`config.mk`:
```
export PLATFORM = ihp-sg13g2
export DESIGN_NAME = attendance_tracker_multi
export DESIGN_NICKNAME = d
export VERILOG_FILES = /design/src/rtl/attendance_tracker_multi.sv
export SDC_FILE = /design/constraint.sdc
export NUM_CORES = 1
export LEC_CHECK = 0
export BUFFER_PORTS_ARGS = -buffer_cell sg13g2_buf_2
export CAP_MARGIN = 20
export CORE_UTILIZATION = 40
export DETAILED_ROUTE_END_ITERATION = 12
export SLEW_MARGIN = 20
export SYNTH_ARGS = -nofsm -noshare
export SYNTH_HDL_FRONTEND = slang
export SYNTH_SLANG_ARGS = --single-unit
```
`constraint.sdc`:
```
create_clock -name clk -period 5 [get_ports clk]
set_input_delay 0.5 -clock clk [delete_from_list [all_inputs] [get_ports clk]]
set_output_delay 0.5 -clock clk [all_outputs]
set_load 0.005 [all_outputs]
```
`src/rtl/attendance_tracker_multi.sv`:
```
// Per-student attendance tracker: shared lecture counter, per-student attended
// counters, and a handshaked status query computed with a restoring divider.
//
// state  | meaning
// IDLE   | ready to accept a query
// CALC   | form P = A*REQ_DEN and Q = T*REQ_NUM, pick dividend/divisor
// DIV    | NW restoring steps, then one finalize step (ceil, FA update)
// RESP   | response held until resp_ready
module attendance_tracker_multi #(
    parameter int N_STUDENTS   = 8,
    parameter int TERM_CLASSES = 26,
    parameter int REQ_NUM      = 3,
    parameter int REQ_DEN      = 4
) (
    input  logic                                                   clk,
    input  logic                                                   clr_n,
    input  logic                                                   class_valid,
    input  logic [N_STUDENTS-1:0]                                  present,
    input  logic                                                   new_term,
    input  logic                                                   query_valid,
    input  logic [$clog2(N_STUDENTS)-1:0]                          query_id,
    output logic                                                   query_ready,
    output logic                                                   resp_valid,
    input  logic                                                   resp_ready,
    output logic [$clog2(TERM_CLASSES+1)-1:0]                      resp_total,
    output logic [$clog2(TERM_CLASSES+1)-1:0]                      resp_attended,
    output logic                                                   resp_safe,
    output logic [$clog2(TERM_CLASSES+1)-1:0]                      resp_leaves,
    output logic [$clog2(TERM_CLASSES+1)+$clog2(REQ_DEN+1)-1:0]    resp_to_attend,
    output logic                                                   resp_fa,
    output logic                                                   term_done
);
    localparam int IW   = $clog2(N_STUDENTS);
    localparam int CW   = $clog2(TERM_CLASSES + 1);
    localparam int DW   = $clog2(REQ_DEN + 1);
    localparam int NW   = CW + DW;
    localparam int CNTW = $clog2(NW + 1);
    localparam logic [NW-1:0] DEN_W  = NW'(REQ_DEN);
    localparam logic [NW-1:0] NUM_W  = NW'(REQ_NUM);
    localparam logic [NW-1:0] GAP_W  = NW'(REQ_DEN - REQ_NUM);
    localparam logic [NW-1:0] TERM_W = NW'(TERM_CLASSES);

    typedef enum logic [1:0] {S_IDLE, S_CALC, S_DIV, S_RESP} state_t;

    state_t          state_q, state_d;
    logic [CW-1:0]   total_q, total_d;
    logic [CW-1:0]   att_q [N_STUDENTS];
    logic [CW-1:0]   att_d [N_STUDENTS];
    logic [N_STUDENTS-1:0] fa_q, fa_d;
    logic [CW-1:0]   t_q, t_d, a_q, a_d;
    logic [IW-1:0]   id_q, id_d;
    logic            safe_q, safe_d;
    logic [NW-1:0]   dvd_q, dvd_d, dvs_q, dvs_d;
    logic [NW:0]     rem_q, rem_d;
    logic [CNTW-1:0] cnt_q, cnt_d;
    logic [CW-1:0]   leaves_q, leaves_d;
    logic [NW-1:0]   ta_q, ta_d;
    logic            rfa_q, rfa_d;

    logic [CW-1:0]   a_sel;
    logic            fa_sel, fa_set;
    logic [NW-1:0]   p, q, to_att, remain;
    logic [NW:0]     rem_sh;

    assign term_done      = (total_q == CW'(TERM_CLASSES));
    assign query_ready    = (state_q == S_IDLE);
    assign resp_valid     = (state_q == S_RESP);
    assign resp_total     = t_q;
    assign resp_attended  = a_q;
    assign resp_safe      = safe_q;
    assign resp_leaves    = leaves_q;
    assign resp_to_attend = ta_q;
    assign resp_fa        = rfa_q;

    always_comb begin
        state_d  = state_q;
        total_d  = total_q;
        att_d    = att_q;
        fa_d     = fa_q;
        t_d      = t_q;
        a_d      = a_q;
        id_d     = id_q;
        safe_d   = safe_q;
        dvd_d    = dvd_q;
        dvs_d    = dvs_q;
        rem_d    = rem_q;
        cnt_d    = cnt_q;
        leaves_d = leaves_q;
        ta_d     = ta_q;
        rfa_d    = rfa_q;
        a_sel    = '0;
        fa_sel   = 1'b0;
        fa_set   = 1'b0;
        for (int i = 0; i < N_STUDENTS; i++) begin
            if (IW'(i) == query_id) a_sel = att_q[i];
            if (IW'(i) == id_q)     fa_sel = fa_q[i];
        end
        p      = NW'(a_q) * DEN_W;
        q      = NW'(t_q) * NUM_W;
        rem_sh = {rem_q[NW-1:0], dvd_q[NW-1]};
        to_att = dvd_q + {{(NW-1){1'b0}}, |rem_q};
        remain = TERM_W - NW'(t_q);

        case (state_q)
            S_IDLE: begin
                if (query_valid) begin
                    t_d     = total_q;
                    a_d     = a_sel;
                    id_d    = query_id;
                    state_d = S_CALC;
                end
            end
            S_CALC: begin
                if (p >= q) begin
                    safe_d = 1'b1;
                    dvd_d  = p - q;
                    dvs_d  = NUM_W;
                end else begin
                    safe_d = 1'b0;
                    dvd_d  = q - p;
                    dvs_d  = GAP_W;
                end
                rem_d   = '0;
                cnt_d   = CNTW'(NW);
                state_d = S_DIV;
            end
            S_DIV: begin
                if (cnt_q != '0) begin
                    cnt_d = cnt_q - CNTW'(1);
                    if (rem_sh >= {1'b0, dvs_q}) begin
                        rem_d = rem_sh - {1'b0, dvs_q};
                        dvd_d = {dvd_q[NW-2:0], 1'b1};
                    end else begin
                        rem_d = rem_sh;
                        dvd_d = {dvd_q[NW-2:0], 1'b0};
                    end
                end else begin
                    // dvd_q now holds the quotient, rem_q the remainder
                    if (safe_q) begin
                        leaves_d = CW'(dvd_q);
                        ta_d     = '0;
                    end else begin
                        leaves_d = '0;
                        ta_d     = to_att;
                        fa_set   = (to_att > remain);
                    end
                    for (int i = 0; i < N_STUDENTS; i++) begin
                        if (fa_set && IW'(i) == id_q) fa_d[i] = 1'b1;
                    end
                    rfa_d   = fa_sel | fa_set;
                    state_d = S_RESP;
                end
            end
            S_RESP: begin
                if (resp_ready) state_d = S_IDLE;
            end
            default: state_d = S_IDLE;
        endcase

        if (new_term) begin
            total_d = '0;
            att_d   = '{default: '0};
            fa_d    = '0;
        end else if (class_valid && !term_done) begin
            total_d = total_q + CW'(1);
            for (int i = 0; i < N_STUDENTS; i++) begin
                att_d[i] = att_q[i] + CW'(present[i]);
            end
        end
    end

    always_ff @(posedge clk or negedge clr_n) begin
        if (!clr_n) begin
            state_q  <= S_IDLE;
            total_q  <= '0;
            att_q    <= '{default: '0};
            fa_q     <= '0;
            t_q      <= '0;
            a_q      <= '0;
            id_q     <= '0;
            safe_q   <= 1'b0;
            dvd_q    <= '0;
            dvs_q    <= '0;
            rem_q    <= '0;
            cnt_q    <= '0;
            leaves_q <= '0;
            ta_q     <= '0;
            rfa_q    <= 1'b0;
        end else begin
            state_q  <= state_d;
            total_q  <= total_d;
            att_q    <= att_d;
            fa_q     <= fa_d;
            t_q      <= t_d;
            a_q      <= a_d;
            id_q     <= id_d;
            safe_q   <= safe_d;
            dvd_q    <= dvd_d;
            dvs_q    <= dvs_d;
            rem_q    <= rem_d;
            cnt_q    <= cnt_d;
            leaves_q <= leaves_d;
            ta_q     <= ta_d;
            rfa_q    <= rfa_d;
        end
    end
endmodule

```
# After elaboration in Yosys (flattened, before gate mapping)
# Index checks and enable logic that the tools add are counted.
[op_classes] n_bitwise=2 n_lt_le_gt_ge=3 n_mux=51 mul=1 eq_ne=23 addsub=15 reduce_logical=38 shift=0 div_mod_pow=0
[op_table] cell="$mux 40" n=2
[op_table] cell="$mux 5" n=11
[op_table] cell="$mux 8" n=6
[op_table] cell="$add 5x1->5" n=8
[op_table] cell="$reduce_and 3->1" n=9
[op_table] cell="$eq 3x3->1 const A" n=8
[op_table] cell="$reduce_bool 2->1" n=11
[op_table] cell="$mux 1" n=21
[op_table] cell="$mux 9" n=2
[op_table] cell="$pmux 9 s2" n=1
[op_table] cell="$pmux 8 s2" n=1
[op_table] cell="$sub 7x7->8" n=2
[op_table] cell="$eq 2x3->1 const A" n=4
[op_table] cell="$ge 9x8->1" n=1
[op_table] cell="$logic_and 1x1->1" n=9
[op_table] cell="$reduce_or 9->1" n=1
[op_table] cell="$sub 9x8->9" n=1
[op_table] cell="$add 8x1->8" n=1
[op_table] cell="$gt 8x8->1" n=1
[op_table] cell="$mux 2" n=4
[op_table] cell="$ne 2x2->1 const B" n=4
[op_table] cell="$pmux 2 s4" n=1
[op_table] cell="$pmux 4 s2" n=1
[op_table] cell="$ge 7x7->1" n=1
[op_table] cell="other kinds (17)" n=22
[word_totals] output_inout_bits=28 latch_bits=0 rom_bits=0 mem_bits_rw=0 word_cells=162 register_bits=112 input_bits=17 mem_count=0

# Logic depth before layout (Yosys ltp)
# Gate-level depths: netlist of run 1.
[depth] word_depth=11 mapped_depth=12 ltp_nobuf=9

# Worst setup path before layout of run 1
# Ideal clock, no wire load.
[synth_path] kind="flip-flop to flip-flop" from="reg t_q[0] (netlist: resp_total[0])" to="reg dvd_q[3]" arrival_ns=1.520 path_slack_ns=3.354 n_path_buf=3 required_ns=4.875 synth_period_minus_slack_ns=1.646 stages_incl_launch_ff=13 cell_sequence="dfrbpq_1 > buf_8 > a21o_2 > buf_8 > mux2_1 > xor2_1 > nand4_1 > and4_1 > buf_4 > and4_1 > nor4_2 > and3_1 > nor3_2"
[synth_between] elab_chain_cells=4
[synth_rtl] item="start: declaration" line="50" text="logic [CW-1:0] t_q, t_d, a_q, a_d;"
[synth_rtl] item="start signal: assignment" line="194" text="t_q <= t_d;"
[synth_rtl] item="$mul 5x2->7 (*)" line="99" text="q = NW'(t_q) * NUM_W;"
[synth_rtl] item="$sub 7x7->8 (tied with other cells)" line="120" text="dvd_d = q - p;"
[synth_rtl] item="$mux 8 (*)" line="114" text="if (p >= q) begin"
[synth_rtl] item="$pmux 8 s2 (*)" line="104" text="case (state_q)"
[synth_rtl] item="end signal: assignment" line="198" text="dvd_q <= dvd_d;"
[synth_rtl] item="end: declaration" line="53" text="logic [NW-1:0] dvd_q, dvd_d, dvs_q, dvs_d;"
# Mark *: on every way between the ends. The rest lies on a longest branch, timed or not.
# A chain may end at the register's enable or synchronous reset.

# Final worst setup path of run 1
[layout_path] from="reg t_q[1] (netlist: resp_total[1])" to="reg dvd_q[5]"
# The elaborated chain is that of the path after synthesis.

==> impl_metrics.csv, run 1 <==
group,metric,value,unit
sta,fin_crit_sh,0.428,
route,drt-metal2-wl,10300,microns
critical_path,cp_slowest_cell,"nand4_1",
logic_synthesis,seq_area_frac_synth,0.466,
global_route,grt_first_pass_wirelength,31100,microns
run_status,violations,"fanout limit",
clocking,cts-root-buf,"buf_8",
clocking,cts_tree,"done",
route,top_layer,"Metal4",
floorplan,die_h,201,microns
sta,finalSetupViolCount,0,
sta,rsz0062_at_grt,"false",
finish,regArea,0.00514,sq mm
finish,design_area,0.0121,sq mm
critical_path,arrival,2.31,ns
route,avgViaCountPerCell,6.35,
logic_synthesis,synth_top_area_cell,"dfrbpq_1",
placed_design,port_buffers,44,
power,p_per_area,250,mW/mm^2
run_status,status,"complete, but fails checks",
route,detailroute.wirelength.metal4,520,microns
route,wirelength,18900,microns
logic_synthesis,synthFlopType,"dfrbpq_1",
clocking,cts_resized,0,
sta,maxSlewHeadroom,0.857,
logic_synthesis,yosysTopAreaCellShare,0.466,
route,dr_wl_metal3,8130,microns
finish,multi_input_area,0.00523,sq mm
finish,num_antenna_cells,0,
floorplan,start_util,0.410,
global_route,grt_overflow,0,
clocking,cts_setup_buffers,0,
power,vdd_drop_max,2.94,mV
logic_synthesis,syn_avg_cell_area,15.8,sq um
route,drt_first_pass_iters,4,
job,drv_cap,0,
route,wl_per_cell,24.7,microns
logic_synthesis,synth_seq_cells,105,
clocking,ctsHoldBuffers,0,
critical_path,worstPathMaxFanout,8,
sta,fmax,468,MHz
route,drc_errors,0,
finish,fillCellCount,1609,
floorplan,ioPinCount,45,
hold_path,hp-class,"reg -> reg",
critical_path,critPathMaxStageDelay,0.32,ns
logic_synthesis,synth_cell_types,36,
route,drt-initial-drc-count,284,
global_route,grt_pass1_vias,5008,
finish,syn_to_final_growth,10.1,%
finish,postLayoutCoreUtil,0.451,
clocking,clock-sinks,105,
critical_path,criticalPathCategory,"reg -> reg",
logic_synthesis,synthTopCellsByArea,"dfrbpq_1 (47%), nor2_1 (5.5%), o21ai_1 (5.1%)",
global_route,grt_max_degree,17,
logic_synthesis,syn_nets,715,
global_route,grt_antenna_before_repair,0,
sta,min_period,2.14,ns
floorplan,die_w,201,microns
clocking,clkTransAtPathRegs,0.03,ns
critical_path,start_kind,"flip-flop",
route,dr_total_vias,4878,
sta,clock_skew,0.00245,ns
sta,worst_pin_slew,0.358,ns
sta,hold_violations,0,
critical_path,crit_chain,"buf_1, a21o_2, mux2_1, xor2_1, nand4_1, nand4_1, nor2_2, mux2_1, xnor2_1, o21ai_1",
sta,setup_tns,0,ns
placed_design,dp_hpwl,14700,microns
floorplan,core-area,0.0269,sq mm
placed_design,routabilityCongestion,0.484,
global_route,track_usage,0.0661,
clocking,cts_max_level,4,
critical_path,worst_ep_required_time,5.17,ns
sta,final_max_slew_viol_count,0,
route,final_antenna_net_count,0,
floorplan,nWellTaps,0,
floorplan,fp-row-count,43,
finish,drive_above_1_share,0.0911,
sta,drv_fanout,1,
logic_synthesis,ys_warn_count,1,
clocking,clockBufferDepth,2,
clocking,cts_buffers,17,
floorplan,dieArea,0.0404,sq mm
logic_synthesis,syn_area,0.0110,sq mm
power,p_leak,0.985,uW
placed_design,placed_cell_area,0.0114,sq mm
finish,final_nets,780,
critical_path,critPathCaptureType,"flip-flop",
logic_synthesis,postSynthCellCount,698,
clocking,clk_latency,0.30,ns
[state kept, by name, indices dropped and copies added (netlist names), 5 cells and up]
register / cells
att_q: 40
dvd_q: 8
fa_q: 8
rem_q: 9
resp_attended: 5
resp_leaves: 5
resp_to_attend: 8
resp_total: 5
total_q: 5
[per-layer routing]
layer / global-route usage / up-vias
Metal5: 0 / -
Metal1: - / 2576
Metal2: 0.167 / 2209
Metal3: 0.101 / 93
Metal4: 0.00310 / 0
[cell usage after synthesis, drive strengths merged, types with 4 or more instances]
library cell and n:
mux2 19, inv 29, nor2 85, nand4 9
nand2b 23, o21ai 62, a22oi 22, nand2 71
a221oi 10, xnor2 33, nand3 37, nand3b 5
nor2b 15, dfrbpq 105, nor3 8, and4 6
buf 58, and2 6, or2 4, nor4 4
xor2 36, a21oi 31, a21o 11
[critical path: cells and delay by family, from the launching register on]
family	cells	cell delay, ns
AND/OR/NAND/NOR	3	0.65
multiplexers	2	0.32
AO/OA/AOI/OAI	2	0.30
XOR/XNOR	2	0.27
flip-flops	1	0.24
buffers and inverters	1	0.21
[kinds of logic after synthesis]
group,synth area share
buffers and inverters,0.0602
AO/OA/AOI/OAI,0.125
multiplexers,0.0416
AND/OR/NAND/NOR,0.216
XOR/XNOR,0.0908
flip-flops,0.466
[where the power goes]
part	total, uW	internal, uW	switching [uW]
Sequential	1490	1380	110
Combinational	816	348	468
Clock	730	483	246
Total	3040	2210	824
[layout make-up]
cell class              instances  share of cell area
clock buffers                  17              0.0617
clock inverters                 7             0.00314
inverters                      29              0.0130
multi-input cells             506               0.430
flip-flops and latches        105               0.423
repair buffers                104              0.0687
[per-stage QoR]
step,hold slack [ns],power [uW],cells,setup WS [ns]
2_1_floorplan,0.266,2110,698,3.35
3_3_place_gp,0.272,2290,744,3.00
3_5_place_dp,0.275,2320,744,2.91
4_1_cts,0.284,3060,768,2.88
5_1_grt,0.301,3200,768,2.68
6_report,0.281,3040,768,2.86
[placed cells by master (no fill, tap or decap), types with 2 or more instances in the layout]
cell type  Yosys  routed
inv_1         29      36
buf_2          9      44
and2_1         6       6
a221oi_1      10      10
and3_1         3       3
dfrbpq_1     105     105
nor2b_1       15      15
mux2_1        19      19
and4_1         6       6
a21o_1         9       9
mux4_1         3       3
xnor2_1       33      33
or3_1          2       2
nor3_1         7       7
a21o_2         2       2
nor4_2         2       2
nor2_2         2       2
nand2_1       71      71
or2_1          4       4
nand3b_1       5       5
nor2_1        83      83
a22oi_1       22      22
nand2b_1      22      22
o21ai_1       62      62
a21oi_1       30      30
nand3_1       37      37
buf_1         42      60
nor4_1         2       2
xor2_1        36      36
nand4_1        9       9
buf_16         0      16
[final timing paths]
path                                     from  endpoint  slack [ns]  cells past startpoint
worst max-delay path            resp_total[1]  dvd_q[5]        2.86                     10
worst min-delay path                  resp_fa   resp_fa        0.28                      2
worst max register to register  resp_total[1]  dvd_q[5]        2.86                     10
worst min register to register        resp_fa   resp_fa        0.28                      2
max in group asynchronous               clr_n  rem_q[6]        3.41                      6
min in group asynchronous               clr_n  att_q[2]        0.42                      1
Note: power is estimated with default switching activity, not from simulation.
==> inputs of run 2 (changes only) <==
- ABC_AREA: unset -> 1
- clock period: 5 -> 1.8 ns (I/O delays scaled with it)
==> impl_metrics.csv, run 2 <==
group,metric,value,unit
critical_path,arrival,1.80,ns
placed_design,port_buffers,44,
critical_path,start_kind,"flip-flop",
floorplan,start_util,0.406,
logic_synthesis,synth_cell_types,35,
finish,layoutNonFillerInstCount,813,
critical_path,critPathCaptureType,"flip-flop",
sta,worst_pin_slew,0.381,ns
power,power,8390,uW
clocking,cts_max_level,4,
clocking,clkTransAtPathRegs,0.03,ns
run_status,violations,"fanout limit",
logic_synthesis,synth_seq_cells,105,
floorplan,nWellTaps,0,
clocking,ctsHoldBuffers,0,
sta,clock_skew,0.00686,ns
global_route,grt_overflow,0,
logic_synthesis,synth_most_common_cell,"dfrbpq_1",
critical_path,rr_worst_depth,14,
critical_path,worst_ep_required_time,1.97,ns
finish,layout_commonest_cell,"dfrbpq_1",
finish,postLayoutCoreUtil,0.460,
sta,final_max_slew_viol_count,0,
job,drv_cap,0,
sta,setup_tns,0,ns
logic_synthesis,syn_area,0.0103,sq mm
sta,finalSetupViolCount,0,
power,vdd_drop_max,16.2,mV
sta,drv_fanout,1,
power,p_leak,0.904,uW
finish,final_nets,825,
critical_path,criticalPathCategory,"reg -> reg",
global_route,grt_antenna_before_repair,0,
floorplan,dieArea,0.0382,sq mm
route,avgViaCountPerCell,6.03,
sta,hold_violations,0,
finish,num_antenna_cells,0,
logic_synthesis,seq_area_frac_synth,0.499,
route,dr_total_vias,4906,
route,drt-metal2-wl,9700,microns
placed_design,routabilityCongestion,0.489,
floorplan,die_h,196,microns
sta,min_period,1.63,ns
logic_synthesis,syn_avg_cell_area,14.4,sq um
placed_design,dp.cells,787,
finish,drive_above_1_share,0.124,
critical_path,worstPathMaxFanout,8,
logic_synthesis,synth_commonest_cells,"dfrbpq_1 (105), nand2_1 (100), inv_1 (91), nor2_1 (71), o21ai_1 (65)",
logic_synthesis,ys_warn_count,1,
global_route,grt_pass1_vias,5059,
floorplan,core-area,0.0254,sq mm
logic_synthesis,yosysTopAreaCellShare,0.499,
sta,maxSlewHeadroom,0.848,
logic_synthesis,synth_top_area_cell,"dfrbpq_1",
route,drc_errors,0,
route,wl_per_cell,23.6,microns
finish,fillCellCount,1575,
clocking,cts-root-buf,"buf_8",
route,wirelength,19200,microns
logic_synthesis,postSynthCellCount,718,
hold_path,hold_depth,2,
floorplan,fp-row-count,42,
clocking,cts_buffers,17,
power,p_per_area,719,mW/mm^2
logic_synthesis,synthTopCellsByArea,"dfrbpq_1 (50%), nand2_1 (7.0%), o21ai_1 (5.7%)",
floorplan,die_w,196,microns
sta,fin_hold_ws,0.0525,ns
clocking,clock-sinks,105,
finish,largest_reg_flops,40,
clocking,clockBufferDepth,2,
route,drt-initial-drc-count,266,
finish,layout_common_cells,"dfrbpq_1 (104), nand2_1 (99), inv_1 (98)",
critical_path,ff2ff_setup_slack,0.17,ns
logic_synthesis,synthFlopType,"dfrbpq_1",
finish,regMostFlops,"att_q",
clocking,clk_latency,0.30,ns
global_route,grt_max_degree,17,
floorplan,ioPinCount,45,
hold_path,hp-class,"in -> reg",
logic_synthesis,syn_nets,735,
run_status,status,"complete, but fails checks",
global_route,track_usage,0.0702,
route,detailroute.wirelength.metal4,580,microns
route,dr_wl_metal3,8920,microns
route,final_antenna_net_count,0,
sta,fmax,615,MHz
finish,reg_top3,"att_q (40), rem_q (9)",
route,drt_first_pass_iters,4,
clocking,cts_tree,"done",
sta,fin_crit_sh,0.904,
finish,syn_to_final_growth,13.2,%
global_route,grt_first_pass_wirelength,31500,microns
sta,rsz0062_at_grt,"false",
placed_design,dp_hpwl,15200,microns
==> run 2: cell types whose count changed in the layout (fill, tap and decap cells not counted), moves of 5 or more <==
cell / previous run / this run
nand2_2: 0 / 22
nor4_1: 2 / 16
mux2_1: 19 / 1
a221oi_1: 10 / 1
nor2_1: 83 / 71
xor2_1: 36 / 3
and4_1: 6 / 1
nor3_1: 7 / 48
xnor2_1: 33 / 4
buf_1: 60 / 46
inv_1: 36 / 98
a21oi_1: 30 / 39
nand2b_1: 22 / 4
nand2_1: 71 / 99
==> run 2: worst paths after layout <==
kind                              to           from
max                         dvd_q[2]  resp_total[0]
min                        att_q[25]       new_term
max reg2reg                 dvd_q[2]  resp_total[0]
min reg2reg                att_q[19]      att_q[19]
max in group asynchronous   dvd_q[6]          clr_n
min in group asynchronous   att_q[3]          clr_n
==> run 2: cell families after synthesis <==
group	count (synthesis)	synth area share
AND/OR/NAND/NOR	353	0.294
AO/OA/AOI/OAI	135	0.126
buffers and inverters	117	0.0694
flip-flops	105	0.499
XOR/XNOR	7	0.00986
multiplexers	1	0.00176
==> run 2: power breakdown <==
group	internal [uW]	switching, uW
clock	1340	682
sequential	3810	245
combinational	854	1450
==> run 2: per-stage QoR <==
stage               setup slack [ns]  instance area [sq um]
floorplan                      0.419                  10300
global placement               0.182                  10900
detailed placement             0.139                  10900
CTS                            0.122                  11700
global route                 0.00371                  11700
finish                         0.173                  11700
==> run 2: metal layers <==
metal | part of all wire | vias to the layer above | global-route usage
Metal4 | 0.030 | 0 | 0
Metal3 | 0.46 | 91 | 0.118
Metal5 | 0 | - | 0
Metal2 | 0.51 | 2158 | 0.168
Metal1 | - | 2657 | -
==> run 2: worst max-delay path, cell delays in order, from the launching register on <==
cell and delay (ns):
dfrbpq_1 0.23, inv_1 0.12, nand2_1 0.08, xnor2_1 0.12
xnor2_1 0.15, nor2b_2 0.08, nand2_1 0.07, nand2_2 0.06
nand2_2 0.05, nand2_2 0.04, nand2_2 0.13, nor2_1 0.10
xor2_1 0.14, o21ai_1 0.08, o21ai_1 0.04
==> run 2: repair_timing <==
item                                    in CTS  in global routing
hold endpoints to repair                     0                  0
gates resized for setup                      0                  3
setup buffers                                0                  2
endpoints found under the setup margin       0                 11
==> run 2: layout make-up <==
class,instances,area (sq um),area share
Clock buffer,17,749,0.0642
Clock inverter,7,38.1,0.00326
Multi-Input combinational cell,496,4450,0.381
Inverter,96,535,0.0459
Timing Repair Buffer,92,751,0.0644
Sequential cell,105,5150,0.441
==> inputs of run 3 (changes only) <==
- CTS_CLUSTER_SIZE: unset -> 7
- MAX_ROUTING_LAYER: unset -> Metal4
- SETUP_SLACK_MARGIN: unset -> 0.02
==> impl_metrics.csv, run 3 (synthesis results as in run 2) <==
group,metric,value,unit
route,dr_wl_metal3,9000,microns
power,p_per_area,719,mW/mm^2
floorplan,core-area,0.0254,sq mm
global_route,grt_pass1_vias,5098,
finish,num_antenna_cells,0,
critical_path,critPathCaptureType,"flip-flop",
clocking,cts_max_level,4,
sta,fin_crit_sh,0.886,
clocking,clockBufferDepth,2,
route,drt-metal2-wl,9780,microns
route,dr_total_vias,4923,
power,vdd_drop_max,16.3,mV
floorplan,nWellTaps,0,
sta,setup_tns,0,ns
finish,regMostFlops,"att_q",
route,drt_first_pass_iters,5,
hold_path,holdCritStartpoint,"new_term",
critical_path,arrival,1.76,ns
sta,maxSlewHeadroom,0.854,
route,drc_errors,0,
clocking,cts_buffers,17,
run_status,violations,"fanout limit",
critical_path,crit_buf_inv,1,
finish,largest_reg_flops,40,
critical_path,start_kind,"flip-flop",
sta,fmax,627,MHz
sta,finalSetupViolCount,0,
sta,drv_fanout,1,
route,detailroute.wirelength.metal4,422,microns
route,drt-initial-drc-count,241,
critical_path,worstReg2RegEnd,"dvd_q[2]",
global_route,track_usage,0.0973,
finish,layout_commonest_cell,"dfrbpq_1",
placed_design,dp_hpwl,15200,microns
floorplan,start_util,0.406,
global_route,grt_first_pass_wirelength,31500,microns
critical_path,crit_path_start,"resp_total[1]",
clocking,clkTransAtPathRegs,0.03,ns
hold_path,hp-class,"in -> reg",
global_route,grt_overflow,0,
power,p_leak,0.904,uW
finish,final_nets,825,
clocking,clk_latency,0.30,ns
finish,reg_top3,"att_q (40), rem_q (9)",
job,drv_cap,0,
placed_design,routabilityCongestion,0.603,
critical_path,crit_cells,15,
finish,drive_above_1_share,0.127,
sta,final_max_slew_viol_count,0,
critical_path,cpMostUsedCell,"nand2_2",
critical_path,r2r-start,"resp_total[1]",
clocking,ctsHoldBuffers,0,
placed_design,port_buffers,44,
critical_path,endpoint,"dvd_q[2]",
global_route,grt_max_degree,17,
finish,syn_to_final_growth,13.3,%
clocking,cts-root-buf,"buf_8",
critical_path,cp_slowest_cell,"dfrbpq_2",
critical_path,critPathMaxStageDelay,0.21,ns
route,final_antenna_net_count,0,
power,power,8400,uW
floorplan,fp-row-count,42,
sta,rsz0062_at_grt,"false",
floorplan,die_h,196,microns
critical_path,criticalPathCategory,"reg -> reg",
critical_path,crit_chain,"buf_2, nand2_2, nand2_2, nand2_2, xnor2_1, nand2_1, nand2_2, nor2_2, nand2_2, nand2_2, nand2_2, nor2_1, xor2_1, o21ai_1, o21ai_1",
route,wl_per_cell,23.6,microns
route,wirelength,19200,microns
sta,hold_violations,0,
route,avgViaCountPerCell,6.06,
critical_path,ff2ff_setup_slack,0.21,ns
sta,worst_pin_slew,0.367,ns
floorplan,dieArea,0.0382,sq mm
critical_path,critPathTopFamily,"simple AND/OR/NAND/NOR gates",
sta,min_period,1.59,ns
floorplan,ioPinCount,45,
critical_path,rr_worst_depth,15,
clocking,cts_tree,"done",
sta,clock_skew,0.00857,ns
clocking,clock-sinks,105,
run_status,status,"complete, but fails checks",
critical_path,worst_ep_required_time,1.97,ns
critical_path,worstPathMaxFanout,8,
finish,layout_common_cells,"dfrbpq_1 (103), nand2_1 (99), inv_1 (98)",
global_route,grt_antenna_before_repair,0,
floorplan,die_w,196,microns
run 3: final cells by class:
cell class | instances | area, sq um
Clock inverter | 7 | 38.1
Multi-Input combinational cell | 496 | 4450
Inverter | 96 | 535
Sequential cell | 105 | 5150
Fill cell | 1573 | 13700
Timing Repair Buffer | 92 | 753
Clock buffer | 17 | 749
run 3: worst min path at each step:
stage | endpoint | cells past startpoint
3_3_place_gp | att_q[19] | 1
3_5_place_dp | att_q[19] | 1
4_1_cts | att_q[25] | 2
5_1_grt | att_q[25] | 2
6_report | att_q[25] | 2
2_1_floorplan | att_q[19] | 1
run 3: metal layers:
metal / part of all wire / GRT usage / vias up
Metal1: - / - / 2662
Metal2: 0.51 / 0.168 / 2177
Metal3: 0.47 / 0.118 / 84
Metal4: 0.022 / 0 / 0
Metal5: 0 / - / -
run 3: repair_timing:
action	in CTS	in global routing
endpoints found under the setup margin	0	12
resized for setup	0	5
setup buffers	0	2
run 3: power by group:
| part | total (uW) | switching [uW] | internal (uW) |
|---|---|---|---|
| combinational | 2310 | 1450 | 856 |
| sequential | 4060 | 247 | 3820 |
| clock | 2030 | 683 | 1340 |
| total | 8400 | 2380 | 6010 |
run 3: through the flow:
stage	util	setup WS (ns)	instance area [sq um]	cells	hold WS, ns
after floorplan	-	0.419	10300	718	0.263
after global placement	0.428	0.182	10900	787	0.275
after global routing	0.460	0.0245	11700	813	0.0244
final	0.460	0.206	11700	813	0.0502
after CTS	0.459	0.122	11700	811	0.0245
after detailed placement	0.428	0.139	10900	787	0.280
